[config.mk]
export PLATFORM = asap7
export DESIGN_NAME = dec_scan_seq
export DESIGN_NICKNAME = d
export VERILOG_FILES = /design/src/rtl/dec_scan_seq_pkg.sv /design/src/rtl/dec_scan_seq_next_addr.sv /design/src/rtl/dec_scan_seq.sv
export SDC_FILE = /design/constraint.sdc
export NUM_CORES = 1
export LEC_CHECK = 0
export BUFFER_PORTS_ARGS = -buffer_cell BUFx4_ASAP7_75t_R
export CAP_MARGIN = 20
export CELL_PAD_IN_SITES_DETAIL_PLACEMENT = 0
export CELL_PAD_IN_SITES_GLOBAL_PLACEMENT = 1
export CORE_AREA = 0.8 0.8 5.2 5.4
export CORNER = TC
export CTS_CLUSTER_DIAMETER = 50
export DETAILED_ROUTE_END_ITERATION = 16
export DIE_AREA = 0 0 6 6.2
export PLACE_DENSITY_LB_ADDON = 0.1
export REMOVE_ABC_BUFFERS = 1
export SKIP_LAST_GASP = 1
export SLEW_MARGIN = 20
export SYNTH_ARGS = -nofsm -noshare
export SYNTH_HDL_FRONTEND = slang
export SYNTH_SLANG_ARGS = --single-unit
export TNS_END_PERCENT = 20
[constraint.sdc]
# times in ps, capacitances in fF
create_clock -name clk -period 600 [get_ports clk]
set_clock_uncertainty 10 [all_clocks]
set_input_delay 30 -clock clk [delete_from_list [all_inputs] [get_ports clk]]
set_output_delay 30 -clock clk [all_outputs]
set_load 0.5 [all_outputs]
[src/rtl/dec_scan_seq_pkg.sv]
// Shared types and constants for the decoder scan sequencer.
// Used by dec_scan_seq and dec_next_addr.
package dec_pkg;

  typedef enum logic [1:0] {
    ST_IDLE = 2'd0,
    ST_SCAN = 2'd1,
    ST_DONE = 2'd2
  } dec_state_e;

  localparam int DEC_ADDR_W    = 3;
  localparam int DEC_LINES     = 8;
  localparam int DEC_DWELL_DEF = 4;

  // Lowest index whose mask bit is clear; returns 0 when every line is masked.
  function automatic logic [DEC_ADDR_W-1:0] dec_first_free(input logic [DEC_LINES-1:0] m);
    logic [DEC_ADDR_W-1:0] idx;
    idx = {DEC_ADDR_W{1'b0}};
    for (int i = DEC_LINES - 1; i >= 0; i--) begin
      idx = m[i] ? idx : DEC_ADDR_W'(i);
    end
    return idx;
  endfunction

endpackage

[src/rtl/dec_scan_seq_next_addr.sv]
// Combinational next-code finder for masked scans: nearest higher unmasked
// index, or the lowest unmasked index with wrap set when none is higher.
module dec_next_addr
  import dec_pkg::*;
(
  input  logic [DEC_ADDR_W-1:0] addr,
  input  logic [DEC_LINES-1:0]  mask,
  output logic [DEC_ADDR_W-1:0] next_addr,
  output logic                  wrap
);

  logic [DEC_ADDR_W-1:0] higher_s;
  logic                  found_s;

  // Descending search so the last hit is the lowest index above addr.
  always_comb begin
    higher_s = {DEC_ADDR_W{1'b0}};
    found_s  = 1'b0;
    for (int i = DEC_LINES - 1; i >= 0; i--) begin
      if ((i > int'(addr)) && !mask[i]) begin
        higher_s = DEC_ADDR_W'(i);
        found_s  = 1'b1;
      end else begin
        higher_s = higher_s;
        found_s  = found_s;
      end
    end
  end

  assign wrap      = ~found_s;
  assign next_addr = found_s ? higher_s : dec_first_free(mask);

endmodule

[src/rtl/dec_scan_seq.sv]
// Scan sequencer driving the X/Y/Z/E inputs of a 3-to-8 decoder.
// Optional skip mask enabled by defining DEC_SKIP_MASK_EN.
module dec_scan_seq
  import dec_pkg::*;
#(
  parameter int DWELL = DEC_DWELL_DEF
) (
  input  logic clk,
  input  logic rst,
  input  logic start,
  input  logic stop,
  input  logic mode,
  output logic X,
  output logic Y,
  output logic Z,
  output logic E,
  output logic busy,
  output logic done
`ifdef DEC_SKIP_MASK_EN
  ,
  input  logic [DEC_LINES-1:0] mask
`endif
);

  localparam int              CNT_W    = (DWELL > 1) ? $clog2(DWELL) : 1;
  localparam logic [CNT_W-1:0] CNT_LAST = CNT_W'(DWELL - 1);

  dec_state_e            state_r, state_s;
  logic [DEC_ADDR_W-1:0] addr_r, addr_s;
  logic [CNT_W-1:0]      cnt_r, cnt_s;
  logic                  mode_r, mode_s;
  logic [DEC_ADDR_W-1:0] next_addr_s;
  logic                  wrap_s;
  logic [DEC_ADDR_W-1:0] first_s;
  logic                  none_free_s;

`ifdef DEC_SKIP_MASK_EN
  logic [DEC_LINES-1:0]  mask_r, mask_s;

  dec_next_addr u_next_addr (
    .addr      (addr_r),
    .mask      (mask_r),
    .next_addr (next_addr_s),
    .wrap      (wrap_s)
  );

  // First code and the all-masked case are judged on the live mask at start.
  assign first_s     = dec_first_free(mask);
  assign none_free_s = &mask;
`else
  assign next_addr_s = addr_r + DEC_ADDR_W'(1);
  assign wrap_s      = (addr_r == DEC_ADDR_W'(DEC_LINES - 1));
  assign first_s     = {DEC_ADDR_W{1'b0}};
  assign none_free_s = 1'b0;
`endif

  // Next-state, address and dwell-counter logic.
  always_comb begin
    state_s = state_r;
    addr_s  = addr_r;
    cnt_s   = cnt_r;
    mode_s  = mode_r;
`ifdef DEC_SKIP_MASK_EN
    mask_s  = mask_r;
`endif
    case (state_r)
      ST_IDLE: begin
        if (start && !stop) begin
          mode_s = mode;
`ifdef DEC_SKIP_MASK_EN
          mask_s = mask;
`endif
          cnt_s  = {CNT_W{1'b0}};
          if (none_free_s) begin
            state_s = ST_DONE;
            addr_s  = {DEC_ADDR_W{1'b0}};
          end else begin
            state_s = ST_SCAN;
            addr_s  = first_s;
          end
        end else begin
          state_s = ST_IDLE;
        end
      end
      ST_SCAN: begin
        if (stop) begin
          state_s = ST_IDLE;
          addr_s  = {DEC_ADDR_W{1'b0}};
          cnt_s   = {CNT_W{1'b0}};
        end else if (cnt_r == CNT_LAST) begin
          cnt_s = {CNT_W{1'b0}};
          if (wrap_s && !mode_r) begin
            state_s = ST_DONE;
            addr_s  = {DEC_ADDR_W{1'b0}};
          end else begin
            addr_s = next_addr_s;
          end
        end else begin
          cnt_s = cnt_r + CNT_W'(1);
        end
      end
      ST_DONE: begin
        state_s = ST_IDLE;
        addr_s  = {DEC_ADDR_W{1'b0}};
        cnt_s   = {CNT_W{1'b0}};
      end
      default: begin
        state_s = ST_IDLE;
        addr_s  = {DEC_ADDR_W{1'b0}};
        cnt_s   = {CNT_W{1'b0}};
      end
    endcase
  end

  // State registers and registered outputs derived from the next state.
  always_ff @(posedge clk) begin
    if (rst) begin
      state_r   <= ST_IDLE;
      addr_r    <= {DEC_ADDR_W{1'b0}};
      cnt_r     <= {CNT_W{1'b0}};
      mode_r    <= 1'b0;
`ifdef DEC_SKIP_MASK_EN
      mask_r    <= {DEC_LINES{1'b0}};
`endif
      {X, Y, Z} <= 3'b000;
      E         <= 1'b0;
      busy      <= 1'b0;
      done      <= 1'b0;
    end else begin
      state_r   <= state_s;
      addr_r    <= addr_s;
      cnt_r     <= cnt_s;
      mode_r    <= mode_s;
`ifdef DEC_SKIP_MASK_EN
      mask_r    <= mask_s;
`endif
      {X, Y, Z} <= (state_s == ST_SCAN) ? addr_s : 3'b000;
      E         <= (state_s == ST_SCAN);
      busy      <= (state_s == ST_SCAN);
      done      <= (state_s == ST_DONE);
    end
  end

endmodule

==> flow_summary.ini, run 1 <==
[outcome]
status = completed

[finish]
area_growth_pct = 25.7
fin_cells = 109
diodes = 0
post-route-util_pct = 48.7
fillers = 115
nets = 81
drive_gt1_share_pct = 34.7

[timing]
fin_tns_setup_ps = 0
max_freq_ghz = 4.22
fin_ws_ps = 363
tightest_slew_ps = 76.5
setup_viol = 0
fin_crit_sh_pct = 39.5
period_minus_slack_ps = 237
rsz0062_at_grt = no
relSlewSlack_pct = 76.1
hold_violations = 0
finalMaxSlewViolations = 0

[setup_path]
critPathMaxFanout = 5
slowest_delay_ps = 66
critical_path.startpoint_type = register
worstPathArrival_ps = 263
crit_slowest_cell = DFFHQNx1
r2r_end = Y
end_kind = register
r2r_cells = 4
r2r-start = cnt_r[0]
critPathKind = register to register
path_cells = OR3x1, OR4x1, AO21x1, OA211x2
rrSetupSlack_ps = 363
required_ps = 626

[detailed_routing]
route.m3.wl_um = 56
first_pass_iters = 1
dr.max_layer_used = M5
drc = 0
routed_via_density = 5.31
wl_m4_um = 12
m2_length_um = 58
drtIter0Drc = 0
drt_wl_total_um = 131
final_antenna_net_count = 0
routed-via-count = 579
post_drt_wl_per_cell_um = 1.20

[hold_path]
worstHoldStart = mode
whs_endpoint = mode_r
hold_depth = 2
hold_path_class = input port to register

[job]
cap_violations = 0

[pwr]
clkPwrFrac_pct = 34.9
powerDensity_nw_per_um2 = 4140
seqPwrFrac_pct = 55.7
combPwrFrac_pct = 9.4
power_switching_w = 0.00000963
switching_share_pct = 23.8
power_w = 0.0000404
intPower_w = 0.0000308
p_leak_nw = 8.71
ir_drop_mv = 1.21

[clocking]
cts_sinks = 11
cts_buffer_depth = 2
cts_max_level = 1
cts.clk_slew.worst_paths_ps = 21
insertion_delay_ps = 40
hold_buffers = 0
cts_resized = 0
cts_tree = built
root_buffer = BUFx2
cts_setup_buffers = 0
cts-buffers-inserted = 3

[placed_design]
globalplace.congestion = 0.515
pre_cts_slack_ps = 368
dp_cells = 105
port_buffers = 10
hpwl_um = 99.1

[global_route]
overflow = 0
grt_pass1_wl_um = 235
grt_usage_pct = 5.44
grt_max_degree = 11
grt_pass1_vias = 545

[synth]
yosysMostFrequentCell = INVx1
netlist.area_leader.share_pct = 41.3
ys_warn_count = 1
ys_seq_area_share_pct = 41.3
synthCells = 64
async_reset_ff_share_pct = 0
synth_seq_cells = 11
synth_area_um2 = 7.77
synth.avg_cell_area_um2 = 0.121
synthTopCellsByCount = INVx1, DFFHQNx1, AND3x1
yosysTopAreaCell = DFFHQNx1
synth.area.top_cells = DFFHQNx1, INVx1, AND3x1
synthFlopType = DFFHQNx1
synthDistinctLibCells = 22

[floorplan]
start_util_pct = 38.7
die-area_um2 = 37.2
die_y_um = 6.20
row_count = 17
core_area_um2 = 20.1
io_pins = 11
fp.dieW_um = 6
==> final cells by class <==
class	instances	area (um2)	area share, %
Clock buffer	4	0.292	2.99
Sequential cell	11	3.21	32.8
Tap cell	34	0.991	10.1
Inverter	14	0.612	6.27
Multi-Input combinational cell	36	3.65	37.3
Timing Repair Buffer	10	1.02	10.4
==> how the worst max path moves through the flow <==
| stage | depth (start not counted) | start | end |
|---|---|---|---|
| detailed placement | 4 | cnt_r[0] | Y |
| CTS | 4 | cnt_r[0] | Y |
| finish | 4 | cnt_r[0] | Y |
| floorplan | 4 | cnt_r[0] | Y |
| global placement | 4 | cnt_r[0] | Y |
| global route | 4 | cnt_r[0] | Y |
==> power by group through the flow <==
stage	Clock (W)	Combinational, W	Sequential (W)
finish	0.0000141	0.00000379	0.0000225
global route	0.0000153	0.00000405	0.0000225
CTS	0.0000143	0.00000383	0.0000225
detailed placement	0	0.00000382	0.0000234
global placement	0	0.00000383	0.0000234
floorplan	0	0.00000226	0.0000233
==> per-layer routing <==
metal  GRT usage, %  up-vias
M1                -      238
M2             12.4      309
M3             8.54       26
M4             3.07        6
M5             3.14        0
M6                0        0
M7                0        -
==> critical path: cells and delay by family, from the launching register on <==
| family | cells | cell delay [ps] |
|---|---|---|
| compound gates | 2 | 71 |
| flops | 1 | 66 |
| simple gates | 2 | 84 |
==> metrics by stage <==
| step | instance area, um2 | hold slack, ps |
|---|---|---|
| 4_1_cts | 9.77 | 16.9 |
| 3_5_place_dp | 9.48 | 60.0 |
| 5_1_grt | 9.77 | 14.9 |
| 2_1_floorplan | 7.46 | 39.4 |
| 3_3_place_gp | 9.48 | 60.4 |
| 6_report | 9.77 | 17.1 |
==> state kept, by name (all words and copies together) (netlist names) <==
register / cells
X: 1
Y: 1
Z: 1
addr_r: 3
busy: 1
cnt_r: 2
done: 1
mode_r: 1
==> placed cells by master (no fill, tap or decap) <==
cell | netlist | layout
DFFHQNx1 | 11 | 11
BUFx4 | 0 | 10
OA211x2 | 3 | 3
OR3x1 | 5 | 5
OA21x2 | 2 | 2
AND2x2 | 3 | 3
AND4x2 | 1 | 1
NOR2x1 | 2 | 2
BUFx2 | 1 | 4
NAND2x1 | 2 | 2
AO211x2 | 1 | 1
AOI21x1 | 1 | 1
AND3x1 | 6 | 6
OR4x2 | 1 | 1
OAI21x1 | 1 | 1
OR4x1 | 1 | 1
AND5x1 | 3 | 3
OR2x2 | 1 | 1
AO21x1 | 2 | 2
AND4x1 | 1 | 1
INVx1 | 14 | 14
==> kinds of logic after synthesis <==
kind of cell / count (synthesis) / share of synthesized area [%]
flip-flops: 11 / 41.3
AND/OR/NAND/NOR: 26 / 31.5
AO/OA/AOI/OAI: 10 / 15.4
buffers and inverters: 17 / 11.8
No activity file was read; power rests on OpenSTA's default activity.
==> run 2, diff against run 1 <==
--- a/config.mk
+++ b/config.mk
@@ -9,11 +9,11 @@
 export CAP_MARGIN = 20
 export CELL_PAD_IN_SITES_DETAIL_PLACEMENT = 0
 export CELL_PAD_IN_SITES_GLOBAL_PLACEMENT = 1
-export CORE_AREA = 0.8 0.8 5.2 5.4
+export CORE_AREA = 0.8 0.8 5.4 5.6
 export CORNER = TC
 export CTS_CLUSTER_DIAMETER = 50
 export DETAILED_ROUTE_END_ITERATION = 16
-export DIE_AREA = 0 0 6 6.2
+export DIE_AREA = 0 0 6.2 6.4
 export PLACE_DENSITY_LB_ADDON = 0.1
 export REMOVE_ABC_BUFFERS = 1
 export SKIP_LAST_GASP = 1
==> constraint.sdc (replaced) <==
# times in ps, capacitances in fF
create_clock -name clk -period 220 [get_ports clk]
set_clock_uncertainty 10 [all_clocks]
set_input_delay 11 -clock clk [delete_from_list [all_inputs] [get_ports clk]]
set_output_delay 11 -clock clk [all_outputs]
set_load 0.5 [all_outputs]
==> flow_summary.ini, run 2 (synthesis results as in run 1) <==
[placed_design]
dp_cells = 113
port_buffers = 10
globalplace.congestion = 0.499
hpwl_um = 103

[clocking]
cts_buffer_depth = 2
cts_max_level = 1
cts-buffers-inserted = 3
cts_tree = built
root_buffer = BUFx2
insertion_delay_ps = 40
cts_sinks = 11
cts.clk_slew.worst_paths_ps = 20

[global_route]
overflow = 0
grt_pass1_wl_um = 225
grt_pass1_vias = 586
grt_usage_pct = 4.67
grt_max_degree = 8

[detailed_routing]
routed_via_density = 5.18
post_drt_wl_per_cell_um = 1.13
m2_length_um = 55
drt_wl_total_um = 133
dr.max_layer_used = M5
routed-via-count = 611
drtIter0Drc = 14
wl_m4_um = 11
final_antenna_net_count = 0
route.m3.wl_um = 62
drc = 0
first_pass_iters = 2

[setup_path]
worstPathArrival_ps = 238
slowest_delay_ps = 56
critical-path-top-delay-family = simple AND/OR/NAND/NOR gates
critical_path.startpoint_type = register
critPathMaxFanout = 4
critPathKind = register to register
path_cells = OR3x1, OR4x1, AO21x2, OA211x2
required_ps = 245
crit_slowest_cell = DFFHQNx1
end_kind = register
crit_buf_inv = 0

[hold_path]
hold_path_class = input port to register

[finish]
layout_commonest_cell = INVx1
fin_cells = 118
fillers = 114
area_growth_pct = 35.8
regMostFlops = addr_r
nets = 90
largest_reg_flops = 3
reg_top3 = addr_r x3, cnt_r x2
final_cell_mix = INVx1, DFFHQNx1, BUFx4, BUFx3, AND3x1
diodes = 0
drive_gt1_share_pct = 42.9

[pwr]
powerDensity_nw_per_um2 = 10500
intPower_w = 0.0000852
combPwrFrac_pct = 11.1
ir_drop_mv = 3.81
power_switching_w = 0.0000255
p_leak_nw = 10.3
seqPwrFrac_pct = 55.1
switching_share_pct = 23.1
clkPwrFrac_pct = 33.8

[timing]
rsz0062_at_grt = no
hold_violations = 0
max_freq_ghz = 4.69
finalMaxSlewViolations = 0
fin_tns_setup_ps = 0
period_minus_slack_ps = 213
setup_viol = 0
fin_crit_sh_pct = 96.8
relSlewSlack_pct = 84.3
tightest_slew_ps = 50.1

[floorplan]
row_count = 17
die-area_um2 = 39.7
io_pins = 11
core_area_um2 = 21.1
fp.dieW_um = 6.20
start_util_pct = 36.9
die_y_um = 6.40

[job]
cap_violations = 0

[outcome]
status = completed
## run 2: timing repair
| action | CTS | global route |
|---|---|---|
| setup endpoints to repair | 0 | 1 |
| resized for setup | 0 | 1 |
| hold endpoints to repair | 1 | 0 |
| hold buffers | 1 | 0 |
| setup buffers | 0 | 0 |
## run 2: worst register-to-register path: stages, from the launching register on
cell	delay, ps
DFFHQNx1	56
OR3x1	36
OR4x1	39
AO21x2	30
OA211x2	38
## run 2: final cells by class
class	instances	area, um2	area share (%)
tap	34	0.991	9.39
clock buffer	4	0.292	2.76
timing repair buffer	19	1.79	17.0
inverter	14	0.612	5.80
multi-input combinational	36	3.66	34.7
sequential	11	3.21	30.4
## run 2: metrics by stage
stage               hold WS, ps  worst slack [ps]  cell area (um2)  util [%]   power, W
finish                     2.35              6.94             10.6      50.1   0.000111
global route               3.63             0.352             10.6      50.1   0.000115
CTS                        2.44              4.15             10.5      50.0   0.000111
detailed placement         44.5              9.87             10.2      48.3  0.0000752
global placement           44.2              6.99             10.2      48.3  0.0000753
floorplan                  20.4             0.960             7.46         -  0.0000697
## run 2: power by group through the flow
stage | Clock (W) | Sequential (W) | Combinational (W)
5_1_grt | 0.0000405 | 0.0000609 | 0.0000131
3_3_place_gp | 0 | 0.0000633 | 0.0000119
6_report | 0.0000374 | 0.0000610 | 0.0000123
4_1_cts | 0.0000380 | 0.0000610 | 0.0000123
2_1_floorplan | 0 | 0.0000635 | 0.00000616
3_5_place_dp | 0 | 0.0000633 | 0.0000119
## run 2: per-layer routing
layer	track usage [%]	vias to the layer above
M1	-	256
M2	10.1	321
M3	8.46	30
M4	2.06	4
M5	2.51	0
M6	0	0
M7	0	-
## run 2: path summary, 6_finish.rpt
path,from,to,slack [ps],cells past startpoint
worst max register to register,addr_r[0],Y,7,4
worst min-delay path,rst,cnt_r[1],2,3
worst min register to register,mode_r,done,60,1
worst max-delay path,addr_r[0],Y,7,4
